$ cat src/rtl/lcd_pkg.sv
// Shared definitions for the character-LCD screen sequencer.
//   - lcd_state_e : sequencer states
//   - RS/RW encodings, DDRAM-set opcode and row-base constants
//   - helpers that build the 10-bit {RS,RW,DB[7:0]} instruction word
package lcd_pkg;

  typedef enum logic [2:0] {
    S_WAIT_INIT,
    S_SET_ROW,
    S_FETCH,
    S_WRITE,
    S_BLINK_WAIT,
    S_CUR_SET,
    S_CUR_FETCH,
    S_CUR_WRITE
  } lcd_state_e;

  localparam logic       RS_CMD    = 1'b0;
  localparam logic       RS_DATA   = 1'b1;
  localparam logic       RW_WRITE  = 1'b0;
  localparam logic [7:0] DDRAM_SET = 8'h80;
  localparam logic [7:0] ROW0_BASE = 8'h00;
  localparam logic [7:0] ROW1_BASE = 8'h40;

  // Set-DDRAM-address command for a 7-bit display address.
  function automatic logic [9:0] ddram_instr(input logic [6:0] addr);
    return {RS_CMD, RW_WRITE, DDRAM_SET | {1'b0, addr}};
  endfunction

  // Data-write command for one glyph.
  function automatic logic [9:0] data_instr(input logic [7:0] ch);
    return {RS_DATA, RW_WRITE, ch};
  endfunction

endpackage

$ cat src/rtl/lcd_blink_timer.sv
// Blink half-period timer.
//   clk, reset   : clock, async active-low reset
//   clr_i        : zero the counter and force the phase to OFF
//   run_i        : counter advances this cycle
//   wrap_en_i    : a terminal count may wrap (otherwise it holds there)
//   tick_o       : terminal count reached and wrapping this cycle
//   phase_o      : 1 = cursor-on phase, 0 = cursor-off phase
module lcd_blink_timer #(
  parameter int BLINK_CYCLES = 50000000
) (
  input  logic clk,
  input  logic reset,
  input  logic clr_i,
  input  logic run_i,
  input  logic wrap_en_i,
  output logic tick_o,
  output logic phase_o
);

  localparam int            CW   = $clog2(BLINK_CYCLES);
  localparam logic [CW-1:0] LAST = CW'(BLINK_CYCLES - 1);

  logic [CW-1:0] cnt_q;
  logic          phase_q;

  assign tick_o  = run_i && wrap_en_i && (cnt_q == LAST);
  assign phase_o = phase_q;

  // The counter saturates at LAST when wrapping is blocked (e.g. a redraw
  // is pending), so it never runs past one half-period.
  always_ff @(posedge clk or negedge reset) begin
    if (!reset) begin
      cnt_q   <= '0;
      phase_q <= 1'b0;
    end else if (clr_i) begin
      cnt_q   <= '0;
      phase_q <= 1'b0;
    end else if (run_i) begin
      if (cnt_q == LAST) begin
        if (wrap_en_i) begin
          cnt_q   <= '0;
          phase_q <= ~phase_q;
        end
      end else begin
        cnt_q <= cnt_q + CW'(1);
      end
    end
  end

endmodule

$ cat src/rtl/lcd_screen_fsm.sv
// Character-LCD screen sequencer.
// Waits for LCD init, draws ROWS x COLS characters from the character memory,
// then blinks a cursor and redraws the whole screen on refresh requests.
//   clk, reset        : clock, async active-low reset
//   init_done         : LCD power-on init complete
//   instr_fsm_done    : one-cycle completion pulse from the instruction FSM
//   char_data         : character memory data (1 cycle after char_addr)
//   refresh_req       : one-cycle redraw request
//   blink_en          : 1 = blink cursor, 0 = show memory char at cursor
//   cursor_row/col    : cursor position, sampled at each blink tick
//   instr_fsm_enable  : instruction request (held until done)
//   instruction       : {RS,RW,DB[7:0]}
//   char_addr         : character memory address
//   busy              : drawing (not idle in WAIT_INIT / BLINK_WAIT)
module lcd_screen_fsm
  import lcd_pkg::*;
#(
  parameter int         COLS         = 16,
  parameter int         ROWS         = 2,
  parameter int         ADDR_W       = 11,
  parameter int         BLINK_CYCLES = 50000000,
  parameter logic [7:0] CURSOR_CHAR  = 8'hFF,
  parameter logic [7:0] BLANK_CHAR   = 8'h20
) (
  input  logic              clk,
  input  logic              reset,
  input  logic              init_done,
  input  logic              instr_fsm_done,
  input  logic [7:0]        char_data,
  input  logic              refresh_req,
  input  logic              blink_en,
  input  logic [1:0]        cursor_row,
  input  logic [5:0]        cursor_col,
  output logic              instr_fsm_enable,
  output logic [9:0]        instruction,
  output logic [ADDR_W-1:0] char_addr,
  output logic              busy
);

  localparam logic [5:0]  COL_LAST = 6'(COLS - 1);
  localparam logic [1:0]  ROW_LAST = 2'(ROWS - 1);
  localparam logic [6:0]  COLS7    = 7'(COLS);
  localparam logic [31:0] COLS_U   = 32'(COLS);

  lcd_state_e        state_q, state_d;
  logic [1:0]        row_q, row_d, cur_row_q, cur_row_d;
  logic [5:0]        col_q, col_d, cur_col_q, cur_col_d;
  logic              en_q, en_d, busy_q, busy_d, pend_q, pend_d;
  logic              use_mem_q, use_mem_d;
  logic [9:0]        instr_q, instr_d;
  logic [ADDR_W-1:0] addr_q, addr_d;
  logic              tmr_clr, tmr_run, tmr_wrap_en, tick, phase;

  function automatic logic [6:0] row_base(input logic [1:0] r);
    case (r)
      2'd0:    return ROW0_BASE[6:0];
      2'd1:    return ROW1_BASE[6:0];
      2'd2:    return COLS7;
      default: return ROW1_BASE[6:0] + COLS7;
    endcase
  endfunction

  function automatic logic [ADDR_W-1:0] addr_of(input logic [1:0] r, input logic [5:0] c);
    logic [31:0] lin;
    lin = {30'd0, r} * COLS_U + {26'd0, c};
    return lin[ADDR_W-1:0];
  endfunction

  // The timer keeps running through the cursor update so the blink period
  // is independent of instruction-FSM latency; a pending redraw blocks the wrap.
  assign tmr_run     = (state_q == S_BLINK_WAIT) || (state_q == S_CUR_SET) ||
                       (state_q == S_CUR_FETCH)  || (state_q == S_CUR_WRITE);
  assign tmr_wrap_en = (state_q == S_BLINK_WAIT) && !pend_q;

  lcd_blink_timer #(.BLINK_CYCLES(BLINK_CYCLES)) u_blink (
    .clk       (clk),
    .reset     (reset),
    .clr_i     (tmr_clr),
    .run_i     (tmr_run),
    .wrap_en_i (tmr_wrap_en),
    .tick_o    (tick),
    .phase_o   (phase)
  );

  // Issue states share one pattern: raise enable with the instruction in the
  // first cycle (enable always enters low), then leave on the done pulse.
  // Done while enable is low falls into the raise branch and is ignored.
  always_comb begin
    state_d   = state_q;
    row_d     = row_q;
    col_d     = col_q;
    cur_row_d = cur_row_q;
    cur_col_d = cur_col_q;
    en_d      = en_q;
    instr_d   = instr_q;
    addr_d    = addr_q;
    use_mem_d = use_mem_q;
    tmr_clr   = 1'b0;
    case (state_q)
      S_WAIT_INIT: if (init_done) begin
        state_d = S_SET_ROW;
        row_d   = 2'd0;
        col_d   = 6'd0;
      end
      S_SET_ROW: begin
        if (!en_q) begin
          en_d    = 1'b1;
          instr_d = ddram_instr(row_base(row_q));
        end else if (instr_fsm_done) begin
          en_d    = 1'b0;
          state_d = S_FETCH;
          addr_d  = addr_of(row_q, col_q);
        end
      end
      S_FETCH: state_d = S_WRITE;
      S_WRITE: begin
        if (!en_q) begin
          en_d    = 1'b1;
          instr_d = data_instr(char_data);
        end else if (instr_fsm_done) begin
          en_d = 1'b0;
          if (col_q < COL_LAST) begin
            col_d   = col_q + 6'd1;
            addr_d  = addr_of(row_q, col_q + 6'd1);
            state_d = S_FETCH;
          end else begin
            col_d = 6'd0;
            if (row_q < ROW_LAST) begin
              row_d   = row_q + 2'd1;
              state_d = S_SET_ROW;
            end else begin
              row_d   = 2'd0;
              tmr_clr = 1'b1;
              state_d = S_BLINK_WAIT;
            end
          end
        end
      end
      S_BLINK_WAIT: begin
        if (pend_q) begin
          state_d = S_SET_ROW;
          row_d   = 2'd0;
          col_d   = 6'd0;
        end else if (tick) begin
          cur_row_d = (cursor_row > ROW_LAST) ? ROW_LAST : cursor_row;
          cur_col_d = (cursor_col > COL_LAST) ? COL_LAST : cursor_col;
          state_d   = S_CUR_SET;
        end
      end
      S_CUR_SET: begin
        if (!en_q) begin
          en_d    = 1'b1;
          instr_d = ddram_instr(row_base(cur_row_q) + {1'b0, cur_col_q});
        end else if (instr_fsm_done) begin
          en_d      = 1'b0;
          use_mem_d = !blink_en;
          if (blink_en) begin
            state_d = S_CUR_WRITE;
          end else begin
            addr_d  = addr_of(cur_row_q, cur_col_q);
            state_d = S_CUR_FETCH;
          end
        end
      end
      S_CUR_FETCH: state_d = S_CUR_WRITE;
      S_CUR_WRITE: begin
        if (!en_q) begin
          en_d    = 1'b1;
          instr_d = data_instr(use_mem_q ? char_data : (phase ? CURSOR_CHAR : BLANK_CHAR));
        end else if (instr_fsm_done) begin
          en_d    = 1'b0;
          state_d = S_BLINK_WAIT;
        end
      end
      default: state_d = S_WAIT_INIT;
    endcase

    // Pending redraw is consumed when a full redraw starts (row 0 SET_ROW);
    // a new request in that same cycle wins and schedules another redraw.
    pend_d = pend_q;
    if (state_d == S_SET_ROW && state_q != S_SET_ROW && row_d == 2'd0) pend_d = 1'b0;
    if (refresh_req) pend_d = 1'b1;

    busy_d = !(state_d == S_WAIT_INIT || state_d == S_BLINK_WAIT);
  end

  always_ff @(posedge clk or negedge reset) begin
    if (!reset) begin
      state_q   <= S_WAIT_INIT;
      row_q     <= '0;
      col_q     <= '0;
      cur_row_q <= '0;
      cur_col_q <= '0;
      en_q      <= 1'b0;
      instr_q   <= '0;
      addr_q    <= '0;
      busy_q    <= 1'b0;
      pend_q    <= 1'b0;
      use_mem_q <= 1'b0;
    end else begin
      state_q   <= state_d;
      row_q     <= row_d;
      col_q     <= col_d;
      cur_row_q <= cur_row_d;
      cur_col_q <= cur_col_d;
      en_q      <= en_d;
      instr_q   <= instr_d;
      addr_q    <= addr_d;
      busy_q    <= busy_d;
      pend_q    <= pend_d;
      use_mem_q <= use_mem_d;
    end
  end

  assign instr_fsm_enable = en_q;
  assign instruction      = instr_q;
  assign char_addr        = addr_q;
  assign busy             = busy_q;

endmodule

$ cat config.mk
export PLATFORM = ihp-sg13g2
export DESIGN_NAME = lcd_screen_fsm
export DESIGN_NICKNAME = d
export VERILOG_FILES = /design/src/rtl/lcd_pkg.sv /design/src/rtl/lcd_blink_timer.sv /design/src/rtl/lcd_screen_fsm.sv
export SDC_FILE = /design/constraint.sdc
export NUM_CORES = 1
export LEC_CHECK = 0
export ABC_AREA = 1
export ABC_CLOCK_PERIOD_IN_PS = 1600
export BUFFER_PORTS_ARGS = -buffer_cell sg13g2_buf_2
export CAP_MARGIN = 20
export CORE_UTILIZATION = 40
export CTS_BUF_LIST = sg13g2_buf_16
export CTS_CLUSTER_DIAMETER = 150
export DETAILED_ROUTE_END_ITERATION = 6
export PLACE_DENSITY = 0.71
export SLEW_MARGIN = 20
export SYNTH_ARGS = -nofsm -noshare
export SYNTH_HDL_FRONTEND = slang
export SYNTH_HIERARCHICAL = 1
export SYNTH_SLANG_ARGS = --single-unit
export TNS_END_PERCENT = 5
$ cat constraint.sdc
create_clock -name clk -period 1.6 [get_ports clk]
set_input_delay 0.08 -clock clk [delete_from_list [all_inputs] [get_ports clk]]
set_output_delay 0.08 -clock clk [all_outputs]
set_load 0.01 [all_outputs]
==> results of run 1 <==
[where the power goes]
part,total [W],switching [W],internal (W)
Clock,0.00208,0.000550,0.00153
Combinational,0.00112,0.000678,0.000446
Sequential,0.00266,0.000146,0.00252
Total,0.00587,0.00137,0.00449
[routing by layer]
| metal | wire (um) | part of all wire |
|---|---|---|
| Metal5 | 0 | 0 |
| Metal4 | 183 | 0.017 |
| Metal3 | 4560 | 0.42 |
| Metal2 | 6120 | 0.56 |
[cell type report]
class                      count  area [um^2]  area share
sequential                    61         2990       0.412
multi-input combinational    264         2430       0.335
clock buffer                  17          771       0.106
timing repair buffer          75          628      0.0864
inverter                      67          388      0.0535
tie                            5         36.3     0.00500
clock inverter                 3         16.3     0.00225
[logic make-up after synthesis]
kind of cell | count (synthesis)
compound gates | 76
other cells | 1
simple gates | 187
buf+inv | 79
xor+xnor | 1
flops | 61
[path summary, 6_finish.rpt]
check / to / start / slack, ns
min in group asynchronous: u_blink/cnt_q[21] / reset / 0.11
hold / removal: pend_q / refresh_req / 0.06
setup reg to reg: u_blink/cnt_q[5] / u_blink/cnt_q[1] / 0.06
hold reg to reg: char_addr[6] / char_addr[6] / 0.28
max in group asynchronous: instruction[5] / reset / 0.95
setup / recovery: u_blink/cnt_q[5] / u_blink/cnt_q[1] / 0.06
[per-stage QoR]
step	utilization	TNS, ns	cell area (um^2)	setup WS, ns
finish	0.512	0	7260	0.0631
global route	0.512	-0.231	7260	-0.0430
CTS	0.504	0	7140	0.0191
detailed placement	0.448	0	6350	0.0481
global placement	0.448	0	6350	0.104
floorplan	-	0	5930	0.111
[flip-flops by register name (all words and copies together), names as in the netlist]
name / flops
u_blink/phase_o: 1
u_blink/cnt_q: 26
col_q: 4
char_addr: 7
cur_col_q: 4
instruction: 9
cur_row_q: 1
instr_fsm_enable: 1
pend_q: 1
row_q: 2
use_mem_q: 1
busy: 1
state_q: 3
[worst max-delay path, stage by stage, from the launching register on]
cell	delay, ns
sg13g2_dfrbpq_2	0.19
sg13g2_nand2_2	0.06
sg13g2_nor3_2	0.16
sg13g2_inv_1	0.07
sg13g2_nor2b_2	0.07
sg13g2_nand3_1	0.18
sg13g2_buf_2	0.14
sg13g2_nand2_1	0.05
sg13g2_nand2b_1	0.10
sg13g2_buf_2	0.13
sg13g2_buf_4	0.10
sg13g2_nand2b_1	0.06
sg13g2_nand2_1	0.05
sg13g2_a21oi_1	0.07
[what timing repair did]
action,CTS,global route
hold endpoints to repair,0,0
setup endpoints to repair,0,26
resized for setup,0,19
setup buffers,0,7
[layout by cell type, fill, tap and decap left out, types with 6 or more instances in the layout]
cell	count
sg13g2_inv_1	61
sg13g2_dfrbpq_1	59
sg13g2_nor2_1	54
sg13g2_nand2_1	49
sg13g2_buf_2	42
sg13g2_buf_1	32
sg13g2_a21oi_1	30
sg13g2_nand3_1	24
sg13g2_o21ai_1	21
sg13g2_buf_16	17
sg13g2_nor3_1	11
sg13g2_nor3_2	10
sg13g2_a22oi_1	10
sg13g2_nor2b_1	8
sg13g2_a221oi_1	8
sg13g2_nand2_2	7
sg13g2_inv_2	7
sg13g2_nor2_2	6
sg13g2_nand2b_1	6
==> out/qor.txt, run 1 <==
Least-Margin Pin Slew -> 0.247 ns
drt drc -> 0
total track usage -> 0.0625
Clock Path Buffers -> 2
total routed wirelength -> 10900 um
CTS tree -> done
dpl hpwl -> 8340 um
area fraction in compound gates after synthesis -> 0.131
Tcrit/Tclk final -> 0.961
initial cell density of the core -> 0.416
multiplexer share of the synthesized area -> 0
number of fill cells -> 817
# placed instances -> 465
setup repair after global routing missed its margin -> true
Post-DRT Antenna Nets -> 0
maximum fanout along the worst path -> 8
post-synthesis share of cell area spent on and, or, nand and nor gates -> 0.270
category of the worst setup path capture point -> flip-flop
TAP cells -> 0
total of flip-flops plus latches after synthesis -> 61
pwr dens -> 808 nW/um^2
run status -> finished, violations left
Core Region -> 14200 um^2
clock slew at the register clock pins of the worst setup and hold paths -> 0.02 ns
final hold slack -> 0.0615 ns
via count normalized by instance count -> 5.87
CTS H-tree depth -> 4
kind of critical path -> reg -> reg
filler-free cell count of the finished design -> 492
DIE AREA -> 24500 um^2
cell count of the worst reg-to-reg path -> 13
clock root buffer -> sg13g2_buf_16
first-pass GRT wire length -> 17200 um
ant diodes -> 0
dominant combinational cell family by area after synthesis -> simple AND/OR/NAND/NOR gates
max-capacitance violation count -> 0
Die X-Extent -> 156 um
largest cells by area after synthesis -> sg13g2_dfrbpq_1 (51%), sg13g2_nor2_1 (6.9%), sg13g2_nand2_1 (6.2%)
number of standard cells after synthesis -> 405
clock period minus worst slack -> 1.54 ns
max-fanout violation count -> 1
Pre-Repair DR Iteration Count -> 4
Ports -> 45
CP startpoint kind -> flip-flop
worst ir drop on vdd -> 11.3 mV
Final Max Slew Viols -> 0
Clock Sinks -> 61
maximum number of pins on one net before global-route repair -> 17
xor and xnor area share after synthesis -> 0.00246
P&R area growth vs syn -> 23.1%
distinct cell type count after synthesis -> 31
largest area contributor in the netlist -> sg13g2_dfrbpq_1
leakage dissipation -> 478 nW
sequential cell area fraction in the yosys report -> 0.507
fraction of final layout cells with drive strength greater than 1 -> 0.205
area fraction of the dominant cell type after synthesis -> 0.507
YS warnings -> 4
dominant cell by count in the synthesized netlist -> sg13g2_dfrbpq_1
number of CTS-inserted buffers -> 17
violations in the final reports -> max-fanout violations
number of endpoints with negative hold slack in the final report -> 0
headroom to the max-slew limit -> 0.902
final setup skew -> 0.00512 ns
first-iteration detailed-routing DRC count -> 167
top post-synthesis cells by count -> sg13g2_dfrbpq_1 (61), sg13g2_inv_1 (60), sg13g2_nor2_1 (56)
netlist area before placement -> 5900 um^2
synthesized area per cell -> 14.6 um^2
worst hold path depth -> 3
predominant post-synthesis flop cell -> sg13g2_dfrbpq_1
GR Metal4 Demand/Resource -> 0
number of endpoints failing setup at the final stage -> 0
Hold Path Class -> in -> reg
Power, Total -> 0.00587 W
Metal2 usage in global routing -> 0.160
DIE HEIGHT -> 156 um
number of nets at the end of the flow -> 513
hold buffer count at CTS -> 0
number of vias in the routed layout -> 2888
leftover overflow at the end of global routing -> 0
vias in the first global route -> 2911
achievable frequency -> 0.651 GHz
layer carrying the most global-route usage -> Metal2
clock network latency to the later pin of the worst-skew pair -> 0.21 ns
required time at the worst-slack endpoint -> 1.68 ns
mean routed wirelength per cell -> 22.1 um
arrival time of data at the critical path endpoint -> 1.62 ns
Metal3 routing resource usage after global routing -> 0.0970
initial antenna violation count -> 0
number of buffers added on ports -> 39
site row count -> 31
global placer's final weighted congestion -> 0.517
No activity file was read; power rests on OpenSTA's default activity.
==> run 2: changes to the inputs <==
--- a/config.mk
+++ b/config.mk
@@ -5,7 +5,6 @@
 export SDC_FILE = /design/constraint.sdc
 export NUM_CORES = 1
 export LEC_CHECK = 0
-export ABC_AREA = 1
 export ABC_CLOCK_PERIOD_IN_PS = 1600
 export BUFFER_PORTS_ARGS = -buffer_cell sg13g2_buf_2
 export CAP_MARGIN = 20
==> out/qor.txt, run 2 <==
run status -> finished, violations left (unchanged)
violations in the final reports -> max-fanout violations (unchanged)
Clock Path Buffers -> 2 (unchanged)
Pre-Repair DR Iteration Count -> 4 (unchanged)
DIE AREA -> 24900 um^2 (was 24500 um^2)
clock period minus worst slack -> 1.50 ns (was 1.54 ns)
area fraction of the dominant cell type after synthesis -> 0.495 (was 0.507)
Hold Path Class -> in -> reg (unchanged)
chain of cells forming the critical path -> and4_2 -> and4_1 -> nand4_1 -> nor2_2 -> nor2_1 -> a21oi_1 -> o21ai_1 -> a22oi_1 -> a21oi_1 (was nand2_2 -> nor3_2 -> inv_1 -> nor2b_2 -> nand3_1 -> buf_2 -> nand2_1 -> nand2b_1 -> buf_2 -> buf_4 -> nand2b_1 -> nand2_1 -> a21oi_1)
dominant combinational cell family by area after synthesis -> simple AND/OR/NAND/NOR gates (unchanged)
first-pass GRT wire length -> 17900 um (was 17200 um)
ant diodes -> 0 (unchanged)
max-capacitance violation count -> 0 (unchanged)
TAP cells -> 0 (unchanged)
required time at the worst-slack endpoint -> 1.69 ns (was 1.68 ns)
worst ir drop on vdd -> 5.31 mV (was 11.3 mV)
setup repair after global routing missed its margin -> true (unchanged)
number of vias in the routed layout -> 2931 (was 2888)
achievable frequency -> 0.669 GHz (was 0.651 GHz)
Core Region -> 14800 um^2 (was 14200 um^2)
pwr dens -> 686 nW/um^2 (was 808 nW/um^2)
Final Max Slew Viols -> 0 (unchanged)
P&R area growth vs syn -> 20.0% (was 23.1%)
number of buffers added on ports -> 39 (unchanged)
max reg flops -> 26 (unchanged)
distinct cell type count after synthesis -> 34 (was 31)
Post-DRT Antenna Nets -> 0 (unchanged)
total of flip-flops plus latches after synthesis -> 61 (unchanged)
Tcrit/Tclk final -> 0.935 (was 0.961)
site row count -> 32 (was 31)
clock network latency to the later pin of the worst-skew pair -> 0.21 ns (about the same)
fraction of final layout cells with drive strength greater than 1 -> 0.156 (was 0.205)
total routed wirelength -> 11100 um (was 10900 um)
netlist area before placement -> 6030 um^2 (was 5900 um^2)
initial antenna violation count -> 0 (unchanged)
YS warnings -> 4 (unchanged)
post-synthesis share of cell area spent on and, or, nand and nor gates -> 0.256 (was 0.270)
clock slew at the register clock pins of the worst setup and hold paths -> 0.02 ns (about the same)
mean routed wirelength per cell -> 24.7 um (was 22.1 um)
number of endpoints failing setup at the final stage -> 0 (unchanged)
number of fill cells -> 855 (was 817)
first-iteration detailed-routing DRC count -> 157 (was 167)
max-fanout violation count -> 1 (unchanged)
most common library cell in the layout ignoring fill and taps -> sg13g2_dfrbpq_1 (was sg13g2_inv_1)
total track usage -> 0.0634 (was 0.0625)
number of nets at the end of the flow -> 470 (was 513)
CP startpoint kind -> flip-flop (unchanged)
Clock Sinks -> 61 (unchanged)
clock root buffer -> sg13g2_buf_16 (unchanged)
multiplexer share of the synthesized area -> 0.00632 (was 0)
largest area contributor in the netlist -> sg13g2_dfrbpq_1 (unchanged)
top post-synthesis cells by count -> sg13g2_dfrbpq_1 (61), sg13g2_nor2_1 (34), sg13g2_o21ai_1 (34) (was sg13g2_dfrbpq_1 (61), sg13g2_inv_1 (60), sg13g2_nor2_1 (56))
most numerous cell on the critical path -> sg13g2_a21oi_1
kind of critical path -> reg -> reg (unchanged)
dpl hpwl -> 8460 um (was 8340 um)
global placer's final weighted congestion -> 0.515 (was 0.517)
via count normalized by instance count -> 6.53 (was 5.87)
xor and xnor area share after synthesis -> 0.0481 (was 0.00246)
predominant post-synthesis flop cell -> sg13g2_dfrbpq_1 (unchanged)
Ports -> 45 (unchanged)
dominant cell by count in the synthesized netlist -> sg13g2_dfrbpq_1 (unchanged)
delay of the slowest cell on the worst path -> 0.22 ns (was 0.19 ns)
number of standard cells after synthesis -> 369 (was 405)
largest register by flop count -> u_blink/cnt_q (unchanged)
vias in the first global route -> 2954 (was 2911)
sequential cell area fraction in the yosys report -> 0.495 (was 0.507)
maximum number of pins on one net before global-route repair -> 17 (unchanged)
number of CTS-inserted buffers -> 17 (unchanged)
Least-Margin Pin Slew -> 0.317 ns (was 0.247 ns)
CTS H-tree depth -> 4 (unchanged)
area fraction in compound gates after synthesis -> 0.130 (was 0.131)
CP max-delay cell -> sg13g2_and4_2 (was sg13g2_dfrbpq_2)
maximum fanout along the worst path -> 5 (was 8)
drt drc -> 0 (unchanged)
CTS tree -> done (unchanged)
DIE HEIGHT -> 158 um (was 156 um)
most used cells in the layout excluding fill and tap cells -> sg13g2_dfrbpq_1 (61), sg13g2_buf_2 (41), sg13g2_buf_1 (37) (was sg13g2_inv_1 (61), sg13g2_dfrbpq_1 (59), sg13g2_nor2_1 (54))
arrival time of data at the critical path endpoint -> 1.58 ns (was 1.62 ns)
Die X-Extent -> 158 um (was 156 um)
category of the worst setup path capture point -> flip-flop (unchanged)
synthesized area per cell -> 16.3 um^2 (was 14.6 um^2)
headroom to the max-slew limit -> 0.873 (was 0.902)
leftover overflow at the end of global routing -> 0 (unchanged)
final setup skew -> 0.00539 ns (was 0.00512 ns)
Power, Total -> 0.00496 W (was 0.00587 W)
largest cells by area after synthesis -> sg13g2_dfrbpq_1 (50%), sg13g2_o21ai_1 (5.1%), sg13g2_nor2_1 (4.1%) (was sg13g2_dfrbpq_1 (51%), sg13g2_nor2_1 (6.9%), sg13g2_nand2_1 (6.2%))
final hold slack -> 0.0440 ns (was 0.0615 ns)
leakage dissipation -> 520 nW (was 478 nW)
number of endpoints with negative hold slack in the final report -> 0 (unchanged)
initial cell density of the core -> 0.407 (was 0.416)
run 2: critical path: cells and delay by family (launching register included):
kind | cells | cell delay [ns]
AND/OR/NAND/NOR | 5 | 0.82
AO/OA/AOI/OAI | 4 | 0.36
flip-flops | 1 | 0.20
run 2: final timing paths:
| check | start | depth (start not counted) | endpoint | slack [ns] |
|---|---|---|---|---|
| min in group asynchronous | reset | 1 | cur_col_q[3] | 0.09 |
| worst min register to register | char_addr[6] | 1 | char_addr[6] | 0.27 |
| worst min-delay path | blink_en | 2 | use_mem_q | 0.04 |
| max in group asynchronous | reset | 3 | u_blink/cnt_q[16] | 0.96 |
| worst max register to register | u_blink/cnt_q[2] | 9 | pend_q | 0.10 |
| worst max-delay path | u_blink/cnt_q[2] | 9 | pend_q | 0.10 |
run 2: area by class of cell:
cell class | instances | area, um^2 | share of cell area
Clock inverter | 3 | 16.3 | 0.00226
Inverter | 20 | 109 | 0.0150
Tie cell | 5 | 36.3 | 0.00501
Clock buffer | 17 | 771 | 0.107
Multi-Input combinational cell | 264 | 2660 | 0.368
Sequential cell | 61 | 2990 | 0.413
Timing Repair Buffer | 79 | 655 | 0.0905
run 2: logic make-up (layout without fill, tap and decap cells):
| family | Yosys count | count (layout) |
|---|---|---|
| muxes | 2 | 2 |
| and+or+nand+nor | 164 | 164 |
| DFF | 61 | 61 |
| AOI/OAI and AO/OA | 78 | 78 |
| xor gates and xnor gates | 20 | 20 |
| buffers and inverters | 43 | 119 |
| other | 1 | 5 |
run 2: repair_timing:
item	CTS	global route
endpoints found under the setup margin	0	19
gates resized for setup	0	1
hold buffers	0	0
setup buffers	0	4
run 2: through the flow:
stage                     instance area [um^2]  TNS (ns)  utilization  worst slack [ns]  std cells
final                                     7240         0        0.489             0.105        449
after global routing                      7240   -0.0177        0.489           -0.0177        449
after CTS                                 7200         0        0.487            0.0908        445
after detailed placement                  6420         0        0.433            0.0976        425
after global placement                    6420         0        0.433             0.149        425
after floorplan                           6060         0            -             0.236        373
run 2: power breakdown:
group          total (W)  switching (W)  internal (W)
Combinational   0.000508       0.000290      0.000218
Clock            0.00210       0.000563       0.00153
Sequential       0.00236      0.0000949       0.00226
Total            0.00496       0.000948       0.00401
run 2: per-layer routing:
| layer | routed length (um) | track usage |
|---|---|---|
| Metal2 | 6030 | 0.164 |
| Metal3 | 4700 | 0.0972 |
| Metal4 | 356 | 0 |
| Metal5 | 2 | 0 |
==> run 3: changes to the inputs <==
--- a/config.mk
+++ b/config.mk
@@ -12,7 +12,7 @@
 export CTS_BUF_LIST = sg13g2_buf_16
 export CTS_CLUSTER_DIAMETER = 150
 export DETAILED_ROUTE_END_ITERATION = 6
-export PLACE_DENSITY = 0.71
+export PLACE_DENSITY_LB_ADDON = 0.25
 export SLEW_MARGIN = 20
 export SYNTH_ARGS = -nofsm -noshare
 export SYNTH_HDL_FRONTEND = slang
==> out/qor.txt, run 3 (synthesis gave the netlist of run 2 again) <==
maximum number of pins on one net before global-route repair -> 17 (unchanged)
worst hold path depth -> 3 (was 2)
number of endpoints with negative hold slack in the final report -> 0 (unchanged)
hold buffer count at CTS -> 0 (unchanged)
setup repair after global routing missed its margin -> false (was true)
cell count of the worst reg-to-reg path -> 9 (unchanged)
Core Region -> 14800 um^2 (unchanged)
DIE HEIGHT -> 158 um (unchanged)
Clock Sinks -> 61 (unchanged)
vias in the first global route -> 2925 (was 2954)
mean routed wirelength per cell -> 24.6 um (was 24.7 um)
site row count -> 32 (unchanged)
number of endpoints failing setup at the final stage -> 0 (unchanged)
most common library cell in the layout ignoring fill and taps -> sg13g2_dfrbpq_1 (unchanged)
total track usage -> 0.0636 (was 0.0634)
most used cells in the layout excluding fill and tap cells -> sg13g2_dfrbpq_1 (61), sg13g2_buf_2 (42), sg13g2_buf_1 (40) (was sg13g2_dfrbpq_1 (61), sg13g2_buf_2 (41), sg13g2_buf_1 (37))
Final Max Slew Viols -> 0 (unchanged)
maximum fanout along the worst path -> 5 (unchanged)
first-pass GRT wire length -> 17800 um (was 17900 um)
Die X-Extent -> 158 um (unchanged)
Ports -> 45 (unchanged)
worst ir drop on vdd -> 8.20 mV (was 5.31 mV)
initial cell density of the core -> 0.407 (unchanged)
multi-input logic area -> 2670 um^2 (was 2660 um^2)
leakage dissipation -> 516 nW (was 520 nW)
Post-DRT Antenna Nets -> 0 (unchanged)
Crit. Startpoint -> u_blink/cnt_q[2] (unchanged)
final setup skew -> 0.0158 ns (was 0.00539 ns)
TAP cells -> 0 (unchanged)
number of nets at the end of the flow -> 473 (was 470)
number of fill cells -> 868 (was 855)
Worst R2R Setup Slack -> 0.10 ns (about the same)
leftover overflow at the end of global routing -> 0 (unchanged)
max-fanout violation count -> 1 (unchanged)
number of CTS-inserted buffers -> 17 (unchanged)
via count normalized by instance count -> 6.37 (was 6.53)
CP startpoint kind -> flip-flop (unchanged)
achievable frequency -> 0.667 GHz (was 0.669 GHz)
fraction of final layout cells with drive strength greater than 1 -> 0.159 (was 0.156)
drt drc -> 0 (unchanged)
final hold slack -> 0.0462 ns (was 0.0440 ns)
P&R area growth vs syn -> 20.4% (was 20.0%)
max-capacitance violation count -> 0 (unchanged)
number of vias in the routed layout -> 2877 (was 2931)
final core utilization -> 0.491 (was 0.489)
sum of negative setup slack -> 0 ns (unchanged)
Reg2Reg Launch Point -> u_blink/cnt_q[2] (unchanged)
clock network latency to the later pin of the worst-skew pair -> 0.22 ns (was 0.21 ns)
clock slew at the register clock pins of the worst setup and hold paths -> 0.02 ns (about the same)
run status -> finished, violations left (unchanged)
number of buffers added on ports -> 39 (unchanged)
clock period minus worst slack -> 1.50 ns (about the same)
Clock Path Buffers -> 2 (unchanged)
CTS H-tree depth -> 4 (unchanged)
dpl hpwl -> 8510 um (was 8460 um)
Pre-Repair DR Iteration Count -> 4 (unchanged)
CTS tree -> done (unchanged)
clock root buffer -> sg13g2_buf_16 (unchanged)
required time at the worst-slack endpoint -> 1.68 ns (was 1.69 ns)
max reg flops -> 26 (unchanged)
hold wc startpoint -> cursor_col[3] (was blink_en)
headroom to the max-slew limit -> 0.875 (was 0.873)
Tcrit/Tclk final -> 0.937 (was 0.935)
FF/Latch Area -> 2990 um^2 (unchanged)
kind of critical path -> reg -> reg (unchanged)
category of the worst setup path capture point -> flip-flop (unchanged)
DIE AREA -> 24900 um^2 (unchanged)
Least-Margin Pin Slew -> 0.313 ns (was 0.317 ns)
Hold Path Class -> in -> reg (unchanged)
initial antenna violation count -> 0 (unchanged)
arrival time of data at the critical path endpoint -> 1.58 ns (about the same)
total routed wirelength -> 11100 um (about the same)
pwr dens -> 684 nW/um^2 (was 686 nW/um^2)
worst reg2reg endpoint -> pend_q (unchanged)
ant diodes -> 0 (unchanged)
first-iteration detailed-routing DRC count -> 152 (was 157)
global placer's final weighted congestion -> 0.486 (was 0.515)
violations in the final reports -> max-fanout violations (unchanged)
largest register by flop count -> u_blink/cnt_q (unchanged)
Worst Hold Endpoint -> cur_col_q[3] (was use_mem_q)
[run 3: cell count changes in the layout (fill, tap and decap cells not counted), sizes merged]
cell and change:
buf +3
[run 3: final cells by class]
| cell class | instances | area share |
|---|---|---|
| Timing Repair Buffer | 82 | 0.0924 |
| Inverter | 20 | 0.0150 |
| Tie cell | 5 | 0.00500 |
| Multi-Input combinational cell | 264 | 0.368 |
| Clock buffer | 17 | 0.106 |
| Clock inverter | 3 | 0.00225 |
| Sequential cell | 61 | 0.411 |
[run 3: through the flow]
step	area, um^2	power (W)	std cells	setup WS [ns]
final	7260	0.00497	452	0.100
after global routing	7260	0.00515	452	0.00461
after CTS	7240	0.00500	451	0.0637
after detailed placement	6460	0.00289	431	0.0984
after global placement	6460	0.00288	431	0.155
after floorplan	6060	0.00267	373	0.236
[run 3: what timing repair did]
item                       CTS  global route
setup endpoints to repair    0             6
resized for setup            0             3
setup buffers                0             1
[run 3: worst max-delay path by stage]
stage                         to  slack [ns]  depth (start not counted)
6_report                  pend_q        0.10                          9
5_1_grt                   pend_q       0.005                          9
4_1_cts                   pend_q        0.06                          9
3_5_place_dp              pend_q         0.1                          9
3_3_place_gp   u_blink/cnt_q[19]        0.15                          8
2_1_floorplan  u_blink/cnt_q[22]        0.24                          9
[run 3: critical path: stages, from the launching register on]
cell and delay (ns):
sg13g2_dfrbpq_1 0.20, sg13g2_and4_2 0.22, sg13g2_and4_1 0.22, sg13g2_nand4_1 0.23, sg13g2_nor2_2 0.11, sg13g2_nor2_1 0.05, sg13g2_a21oi_1 0.08, sg13g2_o21ai_1 0.09
sg13g2_a22oi_1 0.09, sg13g2_a21oi_1 0.07
[run 3: metal layers]
layer   routed length (um)  vias up  global-route usage
Metal5                   0        -                   0
Metal2                5840     1330               0.154
Metal4                 147        0                   0
Metal1                   -     1508                   -
Metal3                5130       39               0.105
[run 3: where the power goes]
part	internal (W)	switching, W
clock network	0.00153	0.000561
logic	0.000225	0.000302
registers	0.00226	0.0000864
